This run uses the ASAP7 PDK with modified .lib files. The gates' delay, capacitance and power values were changed, so the results differ from those of the original ASAP7. The other PDK files (.lef, .gds, wire RC) are unchanged.

<file path="src/rtl/tree_plru_policy_if.sv">
// Request/response bundle for the replacement-policy unit.
// master = cache controller side, slave = policy unit.
interface tree_plru_policy_if #(
  parameter int S_INDEX = 3,
  parameter int S_WAY   = 2
);
  localparam int NUM_WAY = 2**S_WAY;

  logic                 flush;
  logic                 busy;
  logic                 touch;
  logic [S_INDEX-1:0]   touch_set;
  logic [S_WAY-1:0]     touch_way;
  logic                 query;
  logic [S_INDEX-1:0]   query_set;
  logic [NUM_WAY-1:0]   valid_mask;
  logic [NUM_WAY-1:0]   lock_mask;
  logic                 victim_valid;
  logic [S_WAY-1:0]     victim_way;
  logic                 no_victim;

  modport master (
    output flush, touch, touch_set, touch_way, query, query_set, valid_mask, lock_mask,
    input  busy, victim_valid, victim_way, no_victim
  );

  modport slave (
    input  flush, touch, touch_set, touch_way, query, query_set, valid_mask, lock_mask,
    output busy, victim_valid, victim_way, no_victim
  );
endinterface

</file>
<file path="src/rtl/tree_plru_policy.sv">
// Per-set replacement policy (tree-PLRU or MRU-bit) with registered victim
// selection and a one-set-per-cycle flush sweep.
module tree_plru_policy #(
  parameter int S_INDEX = 3,
  parameter int S_WAY   = 2,
  parameter int MODE    = 0
) (
  input  logic            clk,
  input  logic            rst,
  tree_plru_policy_if.slave bus
);
  localparam int NUM_SETS = 2**S_INDEX;
  localparam int NUM_WAY  = 2**S_WAY;
  localparam int NB       = (MODE == 1) ? NUM_WAY : NUM_WAY - 1;
  localparam logic [S_INDEX-1:0] LAST_SET = S_INDEX'(NUM_SETS - 1);

  typedef enum logic {ST_IDLE, ST_SWEEP} fsm_t;

  fsm_t                       r_fsm, w_fsm_nxt;
  logic [S_INDEX-1:0]         r_cnt;
  logic                       w_busy;
  logic [NUM_SETS-1:0][NB-1:0] r_plru;
  logic [NB-1:0]              w_touch_nxt;
  logic [NB-1:0]              w_qstate;
  logic [S_WAY-1:0]           w_pol_way;
  logic [S_WAY-1:0]           w_sel_way;
  logic                       w_sel_none;
  logic [NUM_WAY-1:0]         w_free;
  logic [NUM_WAY-1:0]         w_unl;
  logic                       w_touch_en;
  logic                       w_accept;
  logic                       r_vv;
  logic [S_WAY-1:0]           r_vway;
  logic                       r_nv;

  // Flush FSM state register
  always_ff @(posedge clk) begin
    if (rst) r_fsm <= ST_IDLE;
    else     r_fsm <= w_fsm_nxt;
  end

  // Flush FSM next state: a flush during the sweep restarts it, so stay put
  always_comb begin
    w_fsm_nxt = r_fsm;
    case (r_fsm)
      ST_IDLE:  if (bus.flush) w_fsm_nxt = ST_SWEEP;
      ST_SWEEP: if (!bus.flush && r_cnt == LAST_SET) w_fsm_nxt = ST_IDLE;
    endcase
  end

  // Flush FSM outputs
  always_comb begin
    w_busy = (r_fsm == ST_SWEEP);
  end

  // Sweep pointer: set being cleared this busy cycle; wraps to 0 after the last set
  always_ff @(posedge clk) begin
    if (rst || !w_busy || bus.flush) r_cnt <= '0;
    else                             r_cnt <= r_cnt + 1'b1;
  end

  // Touches and queries are only honoured outside the sweep
  always_comb begin
    w_touch_en = bus.touch && !w_busy;
    w_accept   = bus.query && !w_busy;
  end

  if (MODE == 1) begin : g_mru
    // MRU touch: mark the way; if every way is now marked, keep only this one
    always_comb begin
      w_touch_nxt = r_plru[bus.touch_set];
      w_touch_nxt[bus.touch_way] = 1'b1;
      if (&w_touch_nxt) begin
        w_touch_nxt = '0;
        w_touch_nxt[bus.touch_way] = 1'b1;
      end
    end

    // MRU policy: lowest way whose bit is clear (one always exists after a touch)
    always_comb begin
      w_pol_way = '0;
      for (int i = NUM_WAY - 1; i >= 0; i--)
        if (!w_qstate[i]) w_pol_way = S_WAY'(i);
    end
  end else begin : g_tree
    // Tree touch: every node on the way's root-to-leaf path points to the other half
    always_comb begin
      int   node;
      logic b;
      w_touch_nxt = r_plru[bus.touch_set];
      node = 0;
      for (int l = 0; l < S_WAY; l++) begin
        b = bus.touch_way[S_WAY-1-l];
        w_touch_nxt[node] = ~b;
        node = 2 * node + 1 + int'(b);
      end
    end

    // Tree walk from the root; each node bit selects the half, MSB first
    always_comb begin
      int   node;
      logic b;
      w_pol_way = '0;
      node = 0;
      for (int l = 0; l < S_WAY; l++) begin
        b = w_qstate[node];
        w_pol_way[S_WAY-1-l] = b;
        node = 2 * node + 1 + int'(b);
      end
    end
  end

  // Query sees the post-touch state when a same-set touch lands this cycle
  always_comb begin
    if (w_touch_en && bus.touch_set == bus.query_set) w_qstate = w_touch_nxt;
    else                                              w_qstate = r_plru[bus.query_set];
  end

  // Victim priority: free (invalid, unlocked) way, policy way, any unlocked way, none
  always_comb begin
    w_free     = ~bus.valid_mask & ~bus.lock_mask;
    w_unl      = ~bus.lock_mask;
    w_sel_way  = '0;
    w_sel_none = 1'b0;
    if (|w_free) begin
      for (int i = NUM_WAY - 1; i >= 0; i--)
        if (w_free[i]) w_sel_way = S_WAY'(i);
    end else if (!bus.lock_mask[w_pol_way]) begin
      w_sel_way = w_pol_way;
    end else if (|w_unl) begin
      for (int i = NUM_WAY - 1; i >= 0; i--)
        if (w_unl[i]) w_sel_way = S_WAY'(i);
    end else begin
      w_sel_none = 1'b1;
    end
  end

  // Policy state: sweep clears one set per busy cycle, otherwise apply the touch
  always_ff @(posedge clk) begin
    if (rst)             r_plru <= '0;
    else if (w_busy)     r_plru[r_cnt] <= '0;
    else if (w_touch_en) r_plru[bus.touch_set] <= w_touch_nxt;
  end

  // Registered victim response; way holds between responses
  always_ff @(posedge clk) begin
    if (rst) begin
      r_vv   <= 1'b0;
      r_vway <= '0;
      r_nv   <= 1'b0;
    end else begin
      r_vv <= w_accept;
      if (w_accept) begin
        r_vway <= w_sel_way;
        r_nv   <= w_sel_none;
      end
    end
  end

  assign bus.busy         = w_busy;
  assign bus.victim_valid = r_vv;
  assign bus.victim_way   = r_vway;
  assign bus.no_victim    = r_nv & r_vv;
endmodule
</file>
<file path="src/flat_wrapper.sv">
// flat-port wrapper written by rule: the top's interface ports become plain ports
module tree_plru_policy_flat 
#(
  parameter int S_INDEX = 3,
  parameter int S_WAY   = 2,
  parameter int MODE    = 0
)
  (clk, rst, bus_flush, bus_touch, bus_touch_set, bus_touch_way, bus_query, bus_query_set, bus_valid_mask, bus_lock_mask, bus_busy, bus_victim_valid, bus_victim_way, bus_no_victim);
  tree_plru_policy_if #(.S_INDEX(S_INDEX), .S_WAY(S_WAY)) bus_i ();
  input  logic clk;
  input  logic rst;
  input wire logic [$bits(bus_i.flush)-1:0] bus_flush;
  input wire logic [$bits(bus_i.touch)-1:0] bus_touch;
  input wire logic [$bits(bus_i.touch_set)-1:0] bus_touch_set;
  input wire logic [$bits(bus_i.touch_way)-1:0] bus_touch_way;
  input wire logic [$bits(bus_i.query)-1:0] bus_query;
  input wire logic [$bits(bus_i.query_set)-1:0] bus_query_set;
  input wire logic [$bits(bus_i.valid_mask)-1:0] bus_valid_mask;
  input wire logic [$bits(bus_i.lock_mask)-1:0] bus_lock_mask;
  output wire logic [$bits(bus_i.busy)-1:0] bus_busy;
  output wire logic [$bits(bus_i.victim_valid)-1:0] bus_victim_valid;
  output wire logic [$bits(bus_i.victim_way)-1:0] bus_victim_way;
  output wire logic [$bits(bus_i.no_victim)-1:0] bus_no_victim;
  assign bus_i.flush = bus_flush;
  assign bus_i.touch = bus_touch;
  assign bus_i.touch_set = bus_touch_set;
  assign bus_i.touch_way = bus_touch_way;
  assign bus_i.query = bus_query;
  assign bus_i.query_set = bus_query_set;
  assign bus_i.valid_mask = bus_valid_mask;
  assign bus_i.lock_mask = bus_lock_mask;
  assign bus_busy = bus_i.busy;
  assign bus_victim_valid = bus_i.victim_valid;
  assign bus_victim_way = bus_i.victim_way;
  assign bus_no_victim = bus_i.no_victim;
  tree_plru_policy #(.S_INDEX(S_INDEX), .S_WAY(S_WAY), .MODE(MODE)) u_core (.clk(clk), .rst(rst), .bus(bus_i));
endmodule
</file>
<file path="config.mk">
export PLATFORM = asap7
export DESIGN_NAME = tree_plru_policy_flat
export DESIGN_NICKNAME = d
export VERILOG_FILES = /design/src/rtl/tree_plru_policy_if.sv /design/src/rtl/tree_plru_policy.sv /design/src/flat_wrapper.sv
export SDC_FILE = /design/constraint.sdc
export NUM_CORES = 1
export LEC_CHECK = 0
export BUFFER_PORTS_ARGS = -buffer_cell BUFx2_ASAP7_75t_R
export CORE_UTILIZATION = 45
export CORNER = TC
export DETAILED_ROUTE_END_ITERATION = 10
export GPL_ROUTABILITY_DRIVEN = 0
export PLACE_DENSITY = 0.76
export SLEW_MARGIN = 15
export SYNTH_ARGS = -nofsm -noshare
export SYNTH_HDL_FRONTEND = slang
export SYNTH_SLANG_ARGS = --single-unit
export TC_NLDM_LIB_FILES = /design/modified/asap7sc7p5t_AO_RVT_TT_nldm_211120.lib /design/modified/asap7sc7p5t_INVBUF_RVT_TT_nldm_220122.lib /design/modified/asap7sc7p5t_OA_RVT_TT_nldm_211120.lib /design/modified/asap7sc7p5t_SIMPLE_RVT_TT_nldm_211120.lib /design/modified/asap7sc7p5t_SEQ_RVT_TT_nldm_220123.lib
export TNS_END_PERCENT = 30
</file>
<file path="constraint.sdc">
# times in ps, capacitances in fF
create_clock -name clk -period 330 [get_ports clk]
set_clock_uncertainty 15 [all_clocks]
set_input_delay 49.5 -clock clk [delete_from_list [all_inputs] [get_ports clk]]
set_output_delay 49.5 -clock clk [all_outputs]
set_load 5 [all_outputs]
</file>
<file path="asap7_excerpts/config.mk">
# From asap7/config.mk (excerpt)
# The design's config.mk overrides what is set with ?=.
export DONT_USE_CELLS          = *x1p*_ASAP7* *xp*_ASAP7*
export DONT_USE_CELLS          += SDF* ICG*
export IO_PLACER_H             ?= M4
export IO_PLACER_V             ?= M5
export MIN_ROUTING_LAYER       ?= M2
export MIN_CLK_ROUTING_LAYER   ?= M4
export MAX_ROUTING_LAYER       ?= M7
</file>
<file path="asap7_excerpts/tech.lef">
# From asap7/lef/asap7_tech_1x_201209.lef (excerpt)
LAYER M2
  TYPE ROUTING ;
  DIRECTION HORIZONTAL ;
  WIDTH 0.018 ;
  PITCH 0.045 0.036 ;
END M2
LAYER M3
  TYPE ROUTING ;
  DIRECTION VERTICAL ;
  PITCH 0.036 ;
  WIDTH 0.018 ;
END M3
LAYER M4
  TYPE ROUTING ;
  DIRECTION HORIZONTAL ;
  PITCH 0.048 ;
  WIDTH 0.024 ;
END M4
LAYER M5
  TYPE ROUTING ;
  DIRECTION VERTICAL ;
  PITCH 0.048 ;
  WIDTH 0.024 ;
END M5
LAYER M6
  TYPE ROUTING ;
  DIRECTION HORIZONTAL ;
  PITCH 0.064 ;
  WIDTH 0.032 ;
END M6
LAYER M7
  TYPE ROUTING ;
  DIRECTION VERTICAL ;
  PITCH 0.064 ;
  WIDTH 0.032 ;
  TYPE ROUTING ;
  DIRECTION VERTICAL ;
END M7
# From asap7/lef/asap7sc7p5t_28_R_1x_220121a.lef (excerpt)
SITE asap7sc7p5t
  CLASS CORE ;
  SIZE 0.054 BY 0.270 ;
END asap7sc7p5t
</file>
<file path="asap7_excerpts/setRC.tcl">
# From asap7/setRC.tcl (excerpt)
# Resistance in kohm and capacitance in fF, per um of wire. Final timing uses extracted values instead.
set_layer_rc -layer M2 -resistance 4.62311E-02 -capacitance 1.84542E-01
set_layer_rc -layer M3 -resistance 3.63251E-02 -capacitance 1.53955E-01
set_layer_rc -layer M4 -resistance 2.03083E-02 -capacitance 1.89434E-01
set_layer_rc -layer M5 -resistance 1.93005E-02 -capacitance 1.71593E-01
set_layer_rc -layer M6 -resistance 1.18619E-02 -capacitance 1.76146E-01
set_layer_rc -layer M7 -resistance 1.25311E-02 -capacitance 1.47030E-01
set_wire_rc -signal -resistance 3.23151E-02 -capacitance 1.73323E-01
set_wire_rc -clock -resistance 5.13971E-02 -capacitance 1.44549E-01
</file>
<file path="asap7_excerpts/modified/cells.lib">
/* modified .lib (not the original values) */
/* An excerpt, not the whole library; the values are the modified ones that the flow read. It holds,
   for a selection of cell families, the type with the most instances after synthesis of the first
   run. Some cells of the worst setup path after synthesis of the first run are included. Delay
   tables are given for some arcs of that path, cut to the rows and columns near its slews and
   loads. Where several tables fit an arc's edges, the slowest sets its delay; tables that set no
   delay on this path are left out. Further tables are examples, with their first few index points
   only. All files have the units and conditions of the first. Other cells, attributes and tables
   are omitted. */
/* /design/modified/asap7sc7p5t_AO_RVT_TT_nldm_211120.lib (modified) */
library (asap7sc7p5t_AO_RVT_TT_nldm_211120) {
  delay_model : table_lookup;
  capacitive_load_unit (1,ff);
  leakage_power_unit : "1pW";
  time_unit : "1ps";
  voltage_unit : "1V";
  nom_voltage : 0.7;
  lu_table_template (delay_template_7x7_x1) {
    variable_1 : input_net_transition;
    variable_2 : total_output_net_capacitance;
  }
  cell (AO21x1_ASAP7_75t_R) {
    area : 0.08748;
    leakage_power () {
      value : 137.106;
    }
    pin (Y) {
      direction : output;
      function : "(A1 * A2) + (B)";
      max_capacitance : 46.08;
    }
    pin (A1) {
      direction : input;
      capacitance : 0.594947;
    }
    pin (A2) {
      direction : input;
      capacitance : 0.609921;
    }
    pin (B) {
      direction : input;
      capacitance : 0.610689;
    }
  }
  cell (AOI221x1_ASAP7_75t_R) {
    area : 0.20412;
    pin (Y) {
      direction : output;
      function : "(!A1 * !B1 * !C) + (!A1 * !B2 * !C) + (!A2 * !B1 * !C) + (!A2 * !B2 * !C)";
      max_capacitance : 46.08;
      timing () {
        related_pin : "B2";
        timing_sense : negative_unate;
        timing_type : combinational;
        when : "(A1 * !A2 * B1 * !C)";
        cell_rise (delay_template_7x7_x1) {
          index_1 ("5, 10, 20");
          index_2 ("0.72, 1.44");
          values ( \
            "8.50878, 11.1577", \
            "9.37453, 12.0336", \
            "11.0009, 13.686" \
          );
        }
      }
    }
    pin (A1) {
      direction : input;
      capacitance : 0.944036;
    }
    pin (A2) {
      direction : input;
      capacitance : 0.893944;
    }
    pin (B1) {
      direction : input;
      capacitance : 0.943697;
    }
    pin (B2) {
      direction : input;
      capacitance : 0.899982;
    }
    pin (C) {
      direction : input;
      capacitance : 0.930102;
    }
  }
}
/* /design/modified/asap7sc7p5t_INVBUF_RVT_TT_nldm_220122.lib (modified) */
library (asap7sc7p5t_INVBUF_RVT_TT_nldm_211120) {
  lu_table_template (delay_template_7x7_x1) {
    variable_1 : input_net_transition;
    variable_2 : total_output_net_capacitance;
  }
  cell (BUFx2_ASAP7_75t_R) {
    area : 0.0729;
    leakage_power () {
      value : 143.247;
    }
    pin (Y) {
      direction : output;
      function : "A";
      max_capacitance : 92.16;
    }
    pin (A) {
      direction : input;
      capacitance : 0.742648;
    }
  }
  cell (BUFx6f_ASAP7_75t_R) {
    area : 0.1458;
    pin (Y) {
      direction : output;
      function : "A";
      max_capacitance : 184.32;
      timing () {
        related_pin : "A";
        timing_sense : positive_unate;
        timing_type : combinational;
        cell_fall (delay_template_7x7_x1) {
          index_1 ("5, 10");
          index_2 ("5.76, 11.52, 23.04");
          values ( \
            "20.2768, 24.4878, 32.0043", \
            "22.3285, 26.548, 34.0761" \
          );
        }
      }
    }
    pin (A) {
      direction : input;
      capacitance : 1.67199;
    }
  }
  cell (INVx1_ASAP7_75t_R) {
    area : 0.04374;
    leakage_power () {
      value : 70.0876;
    }
    pin (Y) {
      direction : output;
      function : "!A";
      max_capacitance : 46.08;
      timing () {
        related_pin : "A";
        timing_sense : negative_unate;
        timing_type : combinational;
        cell_rise (delay_template_7x7_x1) {
          index_1 ("5, 10, 20");
          index_2 ("0.72, 1.44, 2.88");
          values ( \
            "4.14429, 5.90475, 9.3453", \
            "5.21962, 6.96954, 10.3877", \
            "6.95592, 9.16116, 12.6988" \
          );
        }
      }
    }
    pin (A) {
      direction : input;
      capacitance : 0.805906;
    }
  }
}
/* /design/modified/asap7sc7p5t_OA_RVT_TT_nldm_211120.lib (modified) */
library (asap7sc7p5t_OA_RVT_TT_nldm_211120) {
  lu_table_template (delay_template_7x7_x1) {
    variable_1 : input_net_transition;
    variable_2 : total_output_net_capacitance;
  }
  power_lut_template (power_template_7x7_x1) {
    variable_1 : input_transition_time;
    variable_2 : total_output_net_capacitance;
  }
  cell (OAI22x1_ASAP7_75t_R) {
    area : 0.1458;
    leakage_power () {
      value : 121.401;
    }
    pin (Y) {
      direction : output;
      function : "(!A1 * !A2) + (!B1 * !B2)";
      max_capacitance : 46.08;
      timing () {
        related_pin : "A1";
        timing_sense : negative_unate;
        timing_type : combinational;
        cell_rise (delay_template_7x7_x1) {
          index_1 ("5, 10, 20");
          index_2 ("0.72, 1.44, 2.88");
          values ( \
            "6.81391, 8.76454, 12.5732", \
            "7.63594, 9.59237, 13.4321", \
            "9.14272, 11.2779, 15.1391" \
          );
        }
      }
      internal_power () {
        related_pin : "B2";
        when : "(!A1 * A2 * !B1)";
        rise_power (power_template_7x7_x1) {
          index_1 ("5, 10");
          index_2 ("0.72, 1.44, 2.88");
          values ( \
            "0.241214, 0.241741, 0.242719", \
            "0.237396, 0.237488, 0.240119" \
          );
        }
      }
    }
    pin (A1) {
      direction : input;
      capacitance : 1.30573;
    }
    pin (A2) {
      direction : input;
      capacitance : 1.474;
    }
    pin (B1) {
      direction : input;
      capacitance : 1.19407;
    }
    pin (B2) {
      direction : input;
      capacitance : 1.36858;
    }
  }
}
/* /design/modified/asap7sc7p5t_SIMPLE_RVT_TT_nldm_211120.lib (modified) */
library (asap7sc7p5t_SIMPLE_RVT_TT_nldm_211120) {
  lu_table_template (delay_template_7x7_x1) {
    variable_1 : input_net_transition;
    variable_2 : total_output_net_capacitance;
  }
  power_lut_template (power_template_7x7_x1) {
    variable_1 : input_transition_time;
    variable_2 : total_output_net_capacitance;
  }
  cell (AND2x2_ASAP7_75t_R) {
    area : 0.08748;
    leakage_power () {
      value : 175.25;
    }
    pin (Y) {
      direction : output;
      function : "(A * B)";
      max_capacitance : 92.16;
      internal_power () {
        related_pin : "B";
        rise_power (power_template_7x7_x1) {
          index_1 ("5, 10, 20");
          index_2 ("1.44, 2.88");
          values ( \
            "0.16284, 0.170212", \
            "0.159695, 0.166986", \
            "0.154029, 0.158261" \
          );
        }
      }
    }
    pin (A) {
      direction : input;
      capacitance : 0.526825;
    }
    pin (B) {
      direction : input;
      capacitance : 0.573691;
    }
  }
  cell (AND4x1_ASAP7_75t_R) {
    area : 0.10206;
    pin (Y) {
      direction : output;
      function : "(A * B * C * D)";
      max_capacitance : 46.08;
      timing () {
        related_pin : "D";
        timing_sense : positive_unate;
        timing_type : combinational;
        cell_fall (delay_template_7x7_x1) {
          index_1 ("5, 10, 20");
          index_2 ("0.72, 1.44, 2.88");
          values ( \
            "9.89935, 11.6089, 14.6938", \
            "11.0025, 12.7156, 15.7971", \
            "13.2797, 14.9643, 18.0499" \
          );
        }
      }
    }
    pin (A) {
      direction : input;
      capacitance : 0.648136;
    }
    pin (B) {
      direction : input;
      capacitance : 0.602248;
    }
    pin (C) {
      direction : input;
      capacitance : 0.598741;
    }
    pin (D) {
      direction : input;
      capacitance : 0.618879;
    }
  }
  cell (NAND2x1_ASAP7_75t_R) {
    area : 0.08748;
    leakage_power () {
      value : 78.4625;
    }
    pin (Y) {
      direction : output;
      function : "(!A) + (!B)";
      max_capacitance : 46.08;
    }
    pin (A) {
      direction : input;
      capacitance : 1.35655;
    }
    pin (B) {
      direction : input;
      capacitance : 1.35675;
    }
  }
  cell (NAND2x2_ASAP7_75t_R) {
    area : 0.1458;
    pin (Y) {
      direction : output;
      function : "(!A) + (!B)";
      max_capacitance : 92.16;
      timing () {
        related_pin : "B";
        timing_sense : negative_unate;
        timing_type : combinational;
        cell_rise (delay_template_7x7_x1) {
          index_1 ("20, 40");
          index_2 ("1.44, 2.88");
          values ( \
            "13.7198, 17.2577", \
            "18.345, 23.0993" \
          );
        }
      }
    }
    pin (A) {
      direction : input;
      capacitance : 2.63321;
    }
    pin (B) {
      direction : input;
      capacitance : 2.79414;
    }
  }
  cell (NOR2x1_ASAP7_75t_R) {
    area : 0.08748;
    leakage_power () {
      value : 110.785;
    }
    pin (Y) {
      direction : output;
      function : "(!A * !B)";
      max_capacitance : 46.08;
    }
    pin (A) {
      direction : input;
      capacitance : 1.24169;
    }
    pin (B) {
      direction : input;
      capacitance : 1.2613;
    }
  }
  cell (NOR3x1_ASAP7_75t_R) {
    area : 0.16038;
    pin (Y) {
      direction : output;
      function : "(!A * !B * !C)";
      max_capacitance : 46.08;
      timing () {
        related_pin : "C";
        timing_sense : negative_unate;
        timing_type : combinational;
        cell_fall (delay_template_7x7_x1) {
          index_1 ("5, 10, 20");
          index_2 ("0.72, 1.44, 2.88");
          values ( \
            "12.0933, 14.7639, 19.871", \
            "13.8189, 16.4884, 21.6566", \
            "17.3679, 20.0624, 25.1356" \
          );
        }
      }
    }
    pin (A) {
      direction : input;
      capacitance : 1.63164;
    }
    pin (B) {
      direction : input;
      capacitance : 1.58498;
    }
    pin (C) {
      direction : input;
      capacitance : 1.53165;
    }
  }
  cell (OR3x1_ASAP7_75t_R) {
    area : 0.08748;
    leakage_power () {
      value : 132.374;
    }
    pin (Y) {
      direction : output;
      function : "(A) + (B) + (C)";
      max_capacitance : 46.08;
      timing () {
        related_pin : "B";
        timing_sense : positive_unate;
        timing_type : combinational;
        cell_fall (delay_template_7x7_x1) {
          index_1 ("20, 40");
          index_2 ("0.72, 1.44");
          values ( \
            "26.9405, 30.0613", \
            "30.8384, 33.9972" \
          );
        }
      }
    }
    pin (A) {
      direction : input;
      capacitance : 0.703896;
    }
    pin (B) {
      direction : input;
      capacitance : 0.658144;
    }
    pin (C) {
      direction : input;
      capacitance : 0.658484;
    }
  }
  cell (XOR2x2_ASAP7_75t_R) {
    area : 0.16038;
    leakage_power () {
      value : 256.046;
    }
    pin (Y) {
      direction : output;
      function : "(A * !B) + (!A * B)";
      max_capacitance : 92.16;
      timing () {
        related_pin : "A";
        timing_sense : positive_unate;
        timing_type : combinational;
        when : "!B";
        cell_fall (delay_template_7x7_x1) {
          index_1 ("5, 10, 20, 40");
          index_2 ("1.44, 2.88");
          values ( \
            "16.2291, 18.4787", \
            "17.0896, 19.3364", \
            "19.073, 21.3129", \
            "23.1193, 25.3605" \
          );
        }
      }
    }
    pin (A) {
      direction : input;
      capacitance : 0.939254;
    }
    pin (B) {
      direction : input;
      capacitance : 0.991472;
    }
  }
}
/* /design/modified/asap7sc7p5t_SEQ_RVT_TT_nldm_220123.lib (modified) */
library (asap7sc7p5t_SEQ_RVT_TT_nldm_220123) {
  lu_table_template (delay_template_7x7) {
    variable_1 : input_net_transition;
    variable_2 : total_output_net_capacitance;
  }
  power_lut_template (passive_power_template_7x1) {
    variable_1 : input_transition_time;
  }
  cell (DFFHQNx1_ASAP7_75t_R) {
    area : 0.2916;
    leakage_power () {
      value : 153.924;
    }
    pin (QN) {
      direction : output;
      function : "IQN";
      max_capacitance : 46.08;
      timing () {
        related_pin : "CLK";
        timing_sense : non_unate;
        timing_type : rising_edge;
        cell_rise (delay_template_7x7) {
          index_1 ("5, 10, 20");
          index_2 ("0.72, 1.44, 2.88");
          values ( \
            "30.9445, 34.1606, 39.3986", \
            "32.0835, 35.3032, 40.5423", \
            "34.2339, 37.4546, 42.6932" \
          );
        }
      }
    }
    pin (CLK) {
      direction : input;
      capacitance : 0.469989;
      internal_power () {
        when : "(!D * !QN)";
        fall_power (passive_power_template_7x1) {
          index_1 ("5, 10");
          values ( \
            "0.350041, 0.347947" \
          );
        }
      }
    }
    pin (D) {
      direction : input;
      capacitance : 0.553234;
    }
    ff (IQN,IQNN) {
      clocked_on : "CLK";
      next_state : "!D";
    }
  }
}
</file>
(results with the modified .lib)
Word-level counts from Yosys, hierarchy flattened
Cells that the tools add are included.

word-level totals
  register bits after elaboration = 32
  input port bits = 21
  output and inout bits = 5
  logic and storage cells = 87

operators by class
  $add $sub $neg = 3
  order comparisons = 9
  equality and inequality tests = 2
  mux-type cells = 37
  bitwise logic cells = 9
  reduce and logical (&&, ||, !) cells = 14

operators by type and width
  kind                                                                                   number
  32-bit by 4-bit < comparator with 1-bit output (second input constant)                 2
  24-bit two-way mux                                                                     2
  32-bit by 1-bit greater-or-equal comparator with 1-bit output (second input constant)  1
  24-bit bitwise AND                                                                     1
  24-bit bitwise mux                                                                     1
  24-bit inverter                                                                        1
  2-bit two-way mux                                                                      11
  3-bit binary-select mux with 3-bit select                                              2
  3-bit demux with 3-bit select                                                          2
  3-bit two-way mux                                                                      5
  3-bit by 4-bit < comparator with 1-bit output (second input constant)                  3
  1-bit two-way mux                                                                      9
  4-bit inverter                                                                         2
  4-bit OR reduction                                                                     2
  1-bit logical AND                                                                      7
  3-bit by 1-bit greater-or-equal comparator with 1-bit output (second input constant)   2
  1-bit by 1-bit adder with 2-bit output (first input constant)                          2
  4-bit bitwise AND                                                                      1
  1-bit binary-select mux with 2-bit select                                              2
  3-bit by 1-bit adder with 3-bit output (second input constant)                         1
  3-bit bitwise mux                                                                      1
  3-bit equality test                                                                    1
  3-bit equality test (second input constant)                                            1
  2-bit by 3-bit < comparator with 1-bit output (second input constant)                  1
  other kinds (7)                                                                        11

Depth between registers and ports, before layout
Gate-level depths: netlist of the first run.

  depth after elaboration = 15
  gate-level depth with buffers = 10

Least setup slack after synthesis of the first run
Ideal clock, no wire load.

  path type = in2reg
  from = input port bus_touch_set[1]
  to = register u_core.r_vway[0], in the netlist u_core.bus.victim_way[0]
  arrival time = 261.2 ps
  slack = 39.9 ps
  stages = 9
  cell sequence = BUFx6f -> XOR2x2 -> OR4x2 -> NAND2x2 -> NOR3x1 -> OR4x1 -> OR3x1 -> AND4x1 -> AOI221x1

on the way
  longest elaborated chain between the ends = 11
  elaborated cells on any way between the ends = 14
  those cells by class = add/sub: 1; eq/ne: 1; mux: 11; reduce/logical: 1

RTL lines
  element                                                                           line                                             RTL
  from (decl)                                                                       flat_wrapper.sv:14                               input wire logic [$bits(bus_i.touch_set)-1:0] bus_touch_set;
  3-bit binary-select mux with 3-bit select or 3-bit equality test (tied branches)  tree_plru_policy.sv:90, tree_plru_policy.sv:115
  3-bit two-way mux (not written as such) or 1-bit logical AND (tied branches)      tree_plru_policy.sv:90, tree_plru_policy.sv:115
  3-bit bitwise mux or 3-bit two-way mux (tied branches)                            tree_plru_policy.sv:94, tree_plru_policy.sv:115
  3-bit two-way mux *                                                               tree_plru_policy.sv:115                          if (w_touch_en && bus.touch_set == bus.query_set) w_qstate = w_touch_nxt;
  1-bit binary-select mux with 2-bit select                                         tree_plru_policy.sv:106                          b = w_qstate[node];
  1-bit two-way mux (not written as such) (2 in a row)                              tree_plru_policy.sv:106
  1-bit binary-select mux with 2-bit select                                         tree_plru_policy.sv:128                          end else if (!bus.lock_mask[w_pol_way]) begin
  1-bit two-way mux (not written as such)                                           tree_plru_policy.sv:128
  2-bit two-way mux *                                                               tree_plru_policy.sv:128
  2-bit two-way mux *                                                               tree_plru_policy.sv:125                          if (|w_free) begin
  to (signal assigned)                                                              tree_plru_policy.sv:154                          r_vway <= w_sel_way;
  to (decl)                                                                         tree_plru_policy.sv:33                           logic [S_WAY-1:0] r_vway;

Every way passes the cells marked *; elsewhere a longest branch is shown, timed or not. The select of a mux whose other input is x is not followed.
A chain may end at the register's enable or synchronous reset.

Worst setup path after layout of the first run
  from = register u_core.r_fsm, in the netlist u_core.bus.busy
  to = register u_core.r_vway[0], in the netlist u_core.bus.victim_way[0]

on the way
  longest elaborated chain between the ends = 12
  elaborated cells on any way between the ends = 13
  those cells by class = add/sub: 1; mux: 8; reduce/logical: 4

RTL lines
  element                                               line                                            RTL
  from (decl)                                           tree_plru_policy.sv:19                          fsm_t r_fsm, w_fsm_nxt;
  from (signal assigned)                                tree_plru_policy.sv:39                          else r_fsm <= w_fsm_nxt;
  1-bit zero test *                                     tree_plru_policy.sv:64, tree_plru_policy.sv:65
  1-bit logical AND                                     tree_plru_policy.sv:64                          w_touch_en = bus.touch && !w_busy;
  1-bit logical AND                                     tree_plru_policy.sv:115
  3-bit two-way mux                                     tree_plru_policy.sv:115
  1-bit by 1-bit adder with 2-bit output                tree_plru_policy.sv:108                         node = 2 * node + 1 + int'(b);
  1-bit binary-select mux with 2-bit select             tree_plru_policy.sv:106
  1-bit two-way mux (not written as such) (2 in a row)  tree_plru_policy.sv:106
  1-bit binary-select mux with 2-bit select             tree_plru_policy.sv:128
  1-bit two-way mux (not written as such)               tree_plru_policy.sv:128
  2-bit two-way mux                                     tree_plru_policy.sv:128
  2-bit two-way mux                                     tree_plru_policy.sv:125

Marks and branches as above.

The excerpt's cells in the synthesized netlist of the first run
cells by type
  cell              number  area of all instances (sq um)
  AND2x2            38      3.324
  INVx1             33      1.443
  DFFHQNx1          32      9.331
  NAND2x1           20      1.750
  OAI22x1           18      2.624
  AO21x1            18      1.575
  NOR2x1            17      1.487
  OR3x1             17      1.487
  BUFx2             10      0.729
  NAND2x2           5       0.729
  XOR2x2            3       0.481
  BUFx6f            3       0.437
  AOI221x1          2       0.408
  NOR3x1            2       0.321
  AND4x1            2       0.204
  other types (21)  77      9.827
  all cells         297     36.158

Slew, load and delay along the worst setup path after synthesis of the first run
Ideal clock, no wire load.

launch
  path type = in2reg
  input arrival = 49.5 ps

arc by arc
  cell      pins     edge in and out  input slew (ps)  output load (fF)  cell delay (ps)  output arrival (ps)
  BUFx6f    A -> Y   fall -> fall     0.0              9.52              21.0             70.5
  XOR2x2    A -> Y   fall -> fall     17.3             2.24              19.8             90.3
  OR4x2     C -> Y   fall -> fall     9.1              7.11              52.7             142.9
  NAND2x2   B -> Y   fall -> rise     32.2             1.46              16.6             159.5
  NOR3x1    C -> Y   rise -> fall     17.3             0.66              16.2             175.7
  OR4x1     B -> Y   fall -> fall     19.9             2.23              39.3             215.0
  OR3x1     B -> Y   fall -> fall     21.3             0.60              26.7             241.7
  AND4x1    D -> Y   fall -> fall     9.8              0.90              11.4             253.1
  AOI221x1  B2 -> Y  fall -> rise     6.0              0.55              8.1              261.2

at the end point
  arrival time = 261.2 ps
  data required time = 301.1 ps
  slack = 39.9 ps

(results with the modified .lib)
==> results of run 1 <==
-- synth_stat cells (2+ instances only) --
| library cell | instances |
|---|---|
| INVx1 | 33 |
| AND2x2 | 38 |
| AO221x1 | 2 |
| AND3x1 | 6 |
| OA22x2 | 2 |
| OA21x2 | 13 |
| NAND2x2 | 5 |
| DFFHQNx1 | 32 |
| OR3x1 | 17 |
| OAI22x1 | 18 |
| AO31x2 | 2 |
| AOI211x1 | 3 |
| AO211x2 | 5 |
| AO21x1 | 18 |
| OR4x2 | 5 |
| BUFx3 | 2 |
| NOR3x1 | 2 |
| AND4x1 | 2 |
| NAND2x1 | 20 |
| AOI21x1 | 3 |
| OA211x2 | 17 |
| AOI221x1 | 2 |
| BUFx6f | 3 |
| AO22x1 | 2 |
| BUFx2 | 10 |
| XOR2x2 | 3 |
| OR4x1 | 6 |
| OR2x2 | 2 |
| NOR2x1 | 17 |
-- timing repair --
| item | in CTS | in global routing |
|---|---|---|
| setup buffers | 0 | 0 |
| hold buffers | 2 | 0 |
| endpoints found under the hold margin | 2 | 0 |
-- power groups by stage --
| stage | combinational (mW) | clock [mW] | sequential, mW |
|---|---|---|---|
| after CTS | 0.0708 | 0.0671 | 0.0752 |
| after detailed placement | 0.0701 | 0 | 0.0784 |
| after global placement | 0.0696 | 0 | 0.0784 |
| after global routing | 0.0739 | 0.0700 | 0.0755 |
| final | 0.0708 | 0.0661 | 0.0753 |
| after floorplan | 0.0576 | 0 | 0.0777 |
-- layer usage --
layer	up-vias	wire, um	part of all wire
M3	145	352	0.49
M6	0	0	0
M4	15	53	0.073
M5	0	14	0.019
M2	1459	301	0.42
M7	-	0	0
M1	1109	-	-
-- cell type report --
type                            instances  area, um2
Clock buffer                            7      0.554
Clock inverter                          1     0.0729
Fill cell                             431       36.9
Inverter                               33       1.44
Multi-Input combinational cell        216       23.8
Sequential cell                        32       9.33
Tap cell                               64       1.87
Timing Repair Buffer                   38       2.99
-- sequential cells by signal (all words and copies together) (netlist names) --
signal	cells
u_core.bus.victim_way	2
u_core.r_plru	24
u_core.r_nv	1
u_core.bus.victim_valid	1
u_core.bus.busy	1
u_core.r_cnt	3
-- per-stage QoR --
step	cell area (um2)	utilization	setup slack, ps
floorplan	36.2	-	39.9
finish	40.0	0.520	64.5
detailed placement	39.3	0.510	11.6
CTS	40.0	0.520	64.2
global placement	39.3	0.510	15.0
global route	40.0	0.520	57.7
-- worst max-delay path: stages (launching register included) --
cell	delay, ps
DFFHQNx1	47
NAND2x2	16
OR4x2	52
NAND2x2	18
NOR3x1	18
OR4x1	41
OR3x1	28
AND4x1	12
AOI221x1	8
-- kinds of logic (layout without fill, tap and decap cells) --
logic type / Yosys count / in the layout
and+or+nand+nor: 122 / 122
DFF: 32 / 32
AOI/OAI and AO/OA: 91 / 91
buffers and inverters: 49 / 79
xor gates and xnor gates: 3 / 3
-- how the worst max path moves through the flow --
| stage | start | to | cells past startpoint | slack [ps] |
|---|---|---|---|---|
| 2_1_floorplan | bus_touch_set[1] | u_core.bus.victim_way[0] | 9 | 40 |
| 3_3_place_gp | bus_query_set[1] | u_core.bus.victim_way[0] | 10 | 15 |
| 3_5_place_dp | bus_query_set[1] | u_core.bus.victim_way[0] | 10 | 12 |
| 4_1_cts | u_core.bus.busy | u_core.bus.victim_way[0] | 8 | 64 |
| 5_1_grt | u_core.bus.busy | u_core.bus.victim_way[0] | 8 | 58 |
| 6_report | u_core.bus.busy | u_core.bus.victim_way[0] | 8 | 64 |
==> flow_summary.ini, run 1 <==
[power_and_ir_drop]
ir_drop_uv = 1360
switching_share = 0.424
p_per_area_nw_per_um2 = 5300
p_switching_mw = 0.0898
clockPowerShare = 0.312
seq_power_share = 0.355
p_leak_nw = 32.6
p_comb_frac = 0.334
p_int_mw = 0.122
p_total_mw = 0.212

[logic_synthesis]
synth_comb_area_leader = compound AO/OA/AOI/OAI gates
syn-num-nets = 318
synth_compound_area_frac = 0.327
synth.area.top_cells = DFFHQNx1 (26%), AND2x2 (9.2%), OAI22x1 (7.3%)
ys.flop_type = DFFHQNx1
postSynthCellCount = 297
async_flop_share = 0
synth_xor_area_frac = 0.0133
yosys_warnings = 1
yosysTopAreaCell = DFFHQNx1
synthSimpleGateAreaFrac = 0.317
synth_top_area_share = 0.258
netlist-cell-type-count = 36
netlist_area_um2 = 36.2
synth-adder-area-share = 0
syn_area_per_cell_um2 = 0.122
ys_seq_area_frac = 0.258
synth-seq-cells = 32

[global_routing]
use_m2 = 0.177
busiest_layer = M2
gr-usage-all-layers = 0.0752
grt_pass1_vias = 2506
use_m4 = 0.0193
gr-total-overflow = 0
grt_util_m3 = 0.150
grt_first_pass_wirelength_um = 1190
grt_start_max_net_pins = 22

[cells_and_area]
antennaDiodeCount = 0
layout_commonest_cell = AND2x2
areaGrowthSynthToFinish_pct = 10.7
drive_above_1_share = 0.428
nNetsFinal = 347
fin_cells = 391
layout_common_cells = AND2x2 (38), INVx1 (33), BUFx2 (33), DFFHQNx1 (32), NAND2x1 (20)

[cts]
h-tree-depth = 2
clockRootBuffer = BUFx2
worstSkewPairLatency_ps = 62
clkTransAtPathRegs_ps = 36
ctsResizeCount = 0
cts_sinks = 32
cts-buffers-inserted = 5
cts_tree = built
cts_buffer_depth = 2

[placed_design]
portBuffers = 25
dpl.hpwl_um = 574
dp.cells = 381

[sta]
relSlewSlack = 0.770
period_minus_slack_ps = 266
whs_ps = 2.07
max_freq_ghz = 3.77
hold_viol = 0
worst_pin_slew_ps = 73.6
setup_viol = 0
tns_ps = 0
fin_crit_sh = 0.805
rsz0062_at_grt = false
maxSlewViolCount = 0

[worst_setup_path]
end_kind = flop
reg2reg_slack_ps = 64
cp_max_fo = 7
reg2reg_to = u_core.bus.victim_way[0]
arrival_ps = 303
required_ps = 367
crit_type = flop to flop
critPathLaunchType = flop
reg2reg_from = u_core.bus.busy
r2r_cells = 8

[drt]
wl_per_cell_um = 1.85
drc = 0
vias = 2728
routed_wl_um = 722
drt-vias-per-instance = 6.98
ant_nets = 0
first_iter_violations = 57
dr.pass1.iters = 4

[floorplanning]
start_util = 0.470
fp.dieW_um = 11.0
die_y_um = 11.0
coreArea_um2 = 77.0
dieArea_um2 = 120
pin_count = 26
placementRows = 32

[status]
outcome = finished clean

[run]
cap_violations = 0

[min_path]
hp-class = primary input to flop
holdPathEnd = u_core.r_nv
min_path_cells = 2
min_from = rst
Note: power is estimated with default switching activity, not from simulation.
==> run 2: changes to the inputs <==
--- a/config.mk
+++ b/config.mk
@@ -10,7 +10,7 @@
 export CORNER = TC
 export DETAILED_ROUTE_END_ITERATION = 10
 export GPL_ROUTABILITY_DRIVEN = 0
-export PLACE_DENSITY = 0.76
+export PLACE_DENSITY = 0.78
 export SLEW_MARGIN = 15
 export SYNTH_ARGS = -nofsm -noshare
 export SYNTH_HDL_FRONTEND = slang
==> constraint.sdc (replaced) <==
# times in ps, capacitances in fF
create_clock -name clk -period 220 [get_ports clk]
set_clock_uncertainty 15 [all_clocks]
set_input_delay 33 -clock clk [delete_from_list [all_inputs] [get_ports clk]]
set_output_delay 33 -clock clk [all_outputs]
set_load 5 [all_outputs]
(results with the modified .lib)
==> flow_summary.ini, run 2 (synthesized netlist as in run 1, its figures left out) <==
[drt]
first_iter_violations = 87
dr.pass1.iters = 3
drt-vias-per-instance = 6.68
ant_nets = 0
routed_wl_um = 751
drc = 0
vias = 2874
wl_per_cell_um = 1.75

[cts]
clkTransAtPathRegs_ps = 33
cts_buffer_depth = 2
cts_sinks = 32
worstSkewPairLatency_ps = 61
cts-buffers-inserted = 5
clockRootBuffer = BUFx2
cts_tree = built
h-tree-depth = 2

[min_path]
min_from = bus_lock_mask[0]
min_path_cells = 4
holdPathEnd = u_core.bus.victim_way[0]
hp-class = primary input to flop

[power_and_ir_drop]
p_leak_nw = 39.6
p_per_area_nw_per_um2 = 7650
ir_drop_uv = 1940

[global_routing]
grt_pass1_vias = 2762
grt_start_max_net_pins = 19
grt_first_pass_wirelength_um = 1240
gr-usage-all-layers = 0.0786
gr-total-overflow = 0

[floorplanning]
start_util = 0.470
pin_count = 26
dieArea_um2 = 120
placementRows = 32
fp.dieW_um = 11.0
coreArea_um2 = 77.0
die_y_um = 11.0

[sta]
maxSlewViolCount = 0
setup_viol = 12
rsz0062_at_grt = true
fin_crit_sh = 1.19
hold_viol = 0
relSlewSlack = 0.778
period_minus_slack_ps = 262
worst_pin_slew_ps = 70.9
fin_ws_ps = -41.7
max_freq_ghz = 3.82

[worst_setup_path]
path_buf_inv = 1
cp_cell_sequence = NAND2x2, OR4x2, BUFx3, AO21x1, OA211x2, AND2x2, OR4x1, AOI221x1
cpMaxStageDelayCell = OR4x2
reg2reg_to = u_core.bus.victim_way[0]
crit_family = simple AND/OR/NAND/NOR gates
required_ps = 256
reg2reg_slack_ps = -42
end_kind = flop
cp_max_fo = 5
critPathMaxStageDelay_ps = 49
critPathLaunchType = flop
r2r_cells = 8
arrival_ps = 298
crit_type = flop to flop
reg2reg_from = u_core.bus.busy

[status]
outcome = finished, violations left
violations = setup timing

[placed_design]
portBuffers = 25
dp.cells = 414
dpl_cell_area_um2 = 42.6
dpl.hpwl_um = 603

[cells_and_area]
layout_commonest_cell = BUFx3
antennaDiodeCount = 0
regMostFlops = u_core.r_plru
final_area_um2 = 43.9
fin_cells = 430
layout_common_cells = BUFx3 (39), AND2x2 (38), BUFx2 (38), INVx1 (33), DFFHQNx1 (32)
areaGrowthSynthToFinish_pct = 21.3
largest_reg_flops = 24
drive_above_1_share = 0.495
nNetsFinal = 387

[run]
cap_violations = 0
==> run 2: cell count changes in the layout (fill, tap and decap cells not counted) <==
| cell | previous run | this run |
|---|---|---|
| AO21x1 | 18 | 17 |
| AO21x2 | 0 | 1 |
| BUFx2 | 33 | 38 |
| BUFx3 | 10 | 39 |
| BUFx5 | 1 | 2 |
| BUFx6f | 1 | 6 |
| INVx3 | 1 | 0 |
| NOR3x1 | 2 | 1 |
| NOR3x2 | 0 | 1 |
==> run 2: per-layer routing <==
metal / part of all wire / track usage / vias to the layer above / wire length [um]
M1: - / - / 1187 / -
M2: 0.39 / 0.181 / 1528 / 296
M3: 0.49 / 0.160 / 144 / 369
M4: 0.092 / 0.0206 / 15 / 69
M5: 0.020 / 0.0183 / 0 / 15
M6: 0 / 0 / 0 / 0
M7: 0 / 0 / - / 0
==> run 2: cell type report <==
class,instances,area [um2]
Clock buffer,7,0.598
Fill cell,400,33.1
Inverter,33,1.44
Multi-Input combinational cell,216,23.9
Sequential cell,32,9.33
Tap cell,64,1.87
Timing Repair Buffer,78,6.69
==> run 2: tightest hold or removal path: stages <==
cell	delay, ps
BUFx2	26
INVx1	9
OR4x1	13
AOI221x1	8
==> run 2: per-stage QoR <==
step	setup WS, ps	setup TNS, ps	power [mW]	hold WS, ps	utilization
6_report	-41.7	-238	0.336	1.94	0.570
2_1_floorplan	-58.8	-113	0.206	22.2	-
5_1_grt	-49.0	-301	0.347	1.91	0.570
3_3_place_gp	-80.0	-721	0.236	23.7	0.553
4_1_cts	-43.9	-235	0.337	1.95	0.570
3_5_place_dp	-82.9	-736	0.236	23.7	0.553
==> run 2: worst max-delay path by stage <==
stage          cells past startpoint              from                        to
2_1_floorplan                      9   u_core.bus.busy  u_core.bus.victim_way[0]
4_1_cts                            8   u_core.bus.busy  u_core.bus.victim_way[0]
6_report                           8   u_core.bus.busy  u_core.bus.victim_way[0]
3_3_place_gp                      10  bus_query_set[1]  u_core.bus.victim_way[1]
5_1_grt                            8   u_core.bus.busy  u_core.bus.victim_way[0]
3_5_place_dp                      10  bus_query_set[1]  u_core.bus.victim_way[0]
==> run 2: where the power goes <==
group,internal (mW),switching (mW)
clock network,0.0421,0.0578
logic,0.0495,0.0740
registers,0.108,0.00454
total,0.199,0.136
==> run 2: timing repair <==
action | 4_1_cts | 5_1_grt
setup buffers | 1 | 0
hold buffers | 8 | 0
hold endpoints to repair | 8 | 0
pin swaps | 6 | 2
resized for setup | 0 | 0
setup endpoints to repair | 3 | 12
==> run 3: changes to the inputs <==
--- a/config.mk
+++ b/config.mk
@@ -5,6 +5,7 @@
 export SDC_FILE = /design/constraint.sdc
 export NUM_CORES = 1
 export LEC_CHECK = 0
+export ABC_AREA = 1
 export BUFFER_PORTS_ARGS = -buffer_cell BUFx2_ASAP7_75t_R
 export CORE_UTILIZATION = 45
 export CORNER = TC
(results with the modified .lib)
==> flow_summary.ini, run 3 <==
[global_routing]
grt_pass1_vias = 2950
grt_start_max_net_pins = 33
grt_first_pass_wirelength_um = 1300
gr-usage-all-layers = 0.0811
use_m4 = 0.0197
gr-total-overflow = 0
grt_util_m3 = 0.172
busiest_layer = M2
use_m2 = 0.177

[drt]
drc = 0
vias = 3005
ant_nets = 0
drt-vias-per-instance = 6.50
dr.pass1.iters = 3
first_iter_violations = 40
routed_wl_um = 766
wl_per_cell_um = 1.66

[power_and_ir_drop]
ir_drop_uv = 2120
p_comb_frac = 0.357
p_per_area_nw_per_um2 = 7340
p_total_mw = 0.318
p_int_mw = 0.184
p_leak_nw = 40.4
seq_power_share = 0.347
clockPowerShare = 0.297
switching_share = 0.423
p_switching_mw = 0.135

[logic_synthesis]
yosysTopAreaCell = DFFHQNx1
syn_area_per_cell_um2 = 0.108
synth-seq-cells = 32
ys_seq_area_frac = 0.250
synth_commonest_cells = AND2x2 (72), INVx1 (68), AOI21x1 (33), DFFHQNx1 (32), OAI21x1 (28)
async_flop_share = 0
netlist-cell-type-count = 27
netlist_area_um2 = 37.3
ys.flop_type = DFFHQNx1
postSynthCellCount = 344
syn-num-nets = 365
synth.area.top_cells = DFFHQNx1 (25%), AND2x2 (17%), AOI21x1 (10%)
synth_top_area_share = 0.250
yosys_warnings = 1
synth.most_common_cell = AND2x2

[cells_and_area]
utilization = 0.536
largest_reg_flops = 24
areaGrowthSynthToFinish_pct = 16.2
layout_common_cells = AND2x2 (72), INVx1 (68), BUFx2 (40), AOI21x1 (33), DFFHQNx1 (32)
regMostFlops = u_core.r_plru
antennaDiodeCount = 0
drive_above_1_share = 0.389
n_fill_cell = 437
nNetsFinal = 417
layout_commonest_cell = AND2x2

[placed_design]
dp_slack_ps = -37.4
portBuffers = 25
dpl.hpwl_um = 634

[sta]
fin_ws_ps = 6.60
maxSlewViolCount = 0
relSlewSlack = 0.754
hold_viol = 0
worst_pin_slew_ps = 78.6
setup_viol = 0
whs_ps = 1.12
rsz0062_at_grt = false
period_minus_slack_ps = 213
fin_crit_sh = 0.970
tns_ps = 0
max_freq_ghz = 4.69

[cts]
cts_sinks = 32
clockRootBuffer = BUFx2
cts-buffers-inserted = 5
cts_tree = built
h-tree-depth = 2
clkTransAtPathRegs_ps = 34
cts_setup_buffers = 0
cts_buffer_depth = 2
worstSkewPairLatency_ps = 62

[worst_setup_path]
cpMaxStageDelayCell = DFFHQNx1
cp_cell_sequence = INVx1, BUFx6f
critPathLaunchType = flop
required_ps = 172
crit_family = buffers and inverters
end_kind = primary output
critPathMaxStageDelay_ps = 47
crit_type = flop to primary output
cp_max_fo = 8
arrival_ps = 165
path_buf_inv = 2

[min_path]
hp-class = primary input to flop

[floorplanning]
coreArea_um2 = 80.8
pin_count = 26
placementRows = 33
die_y_um = 11.1
dieArea_um2 = 123
fp.dieW_um = 11.1
start_util = 0.461

[run]
cap_violations = 0

[status]
outcome = finished clean
==> run 3: changes by cell type in the layout (fill, tap and decap cells not counted), moves of 6 or more <==
cell     delta
AND2x2     +34
AND3x1     +19
AO21x1      -6
AO32x1     +17
AOI21x1    +30
BUFx3      -21
INVx1      +35
NAND2x1    -13
NOR2x1      -8
OA211x2    -15
OAI21x1    +27
OAI22x1    -16
OR3x1      -16
OR4x1       -6
==> run 3: what timing repair did <==
action                                  in CTS  in global routing
hold buffers                                 7                  3
endpoints found under the setup margin       0                  1
gates resized for setup                      0                  2
hold endpoints to repair                    15                  3
==> run 3: power groups by stage <==
stage	logic [mW]	clock network [mW]	registers, mW
after floorplan	0.0854	0	0.114
after global placement	0.108	0	0.115
after detailed placement	0.109	0	0.115
after CTS	0.112	0.0949	0.110
after global routing	0.119	0.0996	0.110
final	0.114	0.0944	0.110
==> run 3: per-layer routing <==
layer	wire [um]	vias up
M6	0	0
M7	0	-
M3	394	145
M5	22	0
M2	296	1597
M4	52	24
M1	-	1239
==> run 3: worst register-to-register path, stage delays in order (launching register included) <==
cell and delay (ps):
DFFHQNx1 49, NOR2x1 20, OAI21x1 11, AOI21x1 7, OAI21x1 15, AND3x1 25
OAI21x1 10, AOI21x1 13, OA21x2 17, OAI21x1 6, AOI21x1 7
==> run 3: final cells by class <==
cell class	count	area, um2	share of cell area
inverter	69	3.06	0.0706
timing repair buffer	58	4.93	0.114
tap	66	1.92	0.0444
multi-input combinational	230	23.5	0.543
clock buffer	7	0.554	0.0128
sequential	32	9.33	0.215
==> run 3: logic make-up (layout without fill, tap and decap cells) <==
family	Yosys count	after routing	share of synthesized area
and+or+nand+nor	116	116	0.272
xor gates and xnor gates	3	3	0.0129
DFF	32	32	0.250
buffers and inverters	82	134	0.118
AOI/OAI and AO/OA	111	111	0.346
==> run 3: per-stage QoR <==
step,cells,area [um2]
3_3_place_gp,445,42.0
5_1_grt,462,43.3
3_5_place_dp,445,42.0
2_1_floorplan,344,37.4
4_1_cts,459,43.1
6_report,462,43.3
==> run 3: final timing paths <==
| kind | to | start | slack [ps] | depth (start not counted) |
|---|---|---|---|---|
| worst max register to register | u_core.bus.victim_way[1] | u_core.r_plru[14] | 16 | 10 |
| worst max-delay path | bus_busy | u_core.bus.busy | 7 | 2 |
| worst min register to register | u_core.bus.victim_valid | u_core.bus.busy | 25 | 1 |
| worst min-delay path | u_core.bus.victim_way[0] | bus_valid_mask[2] | 1 | 7 |
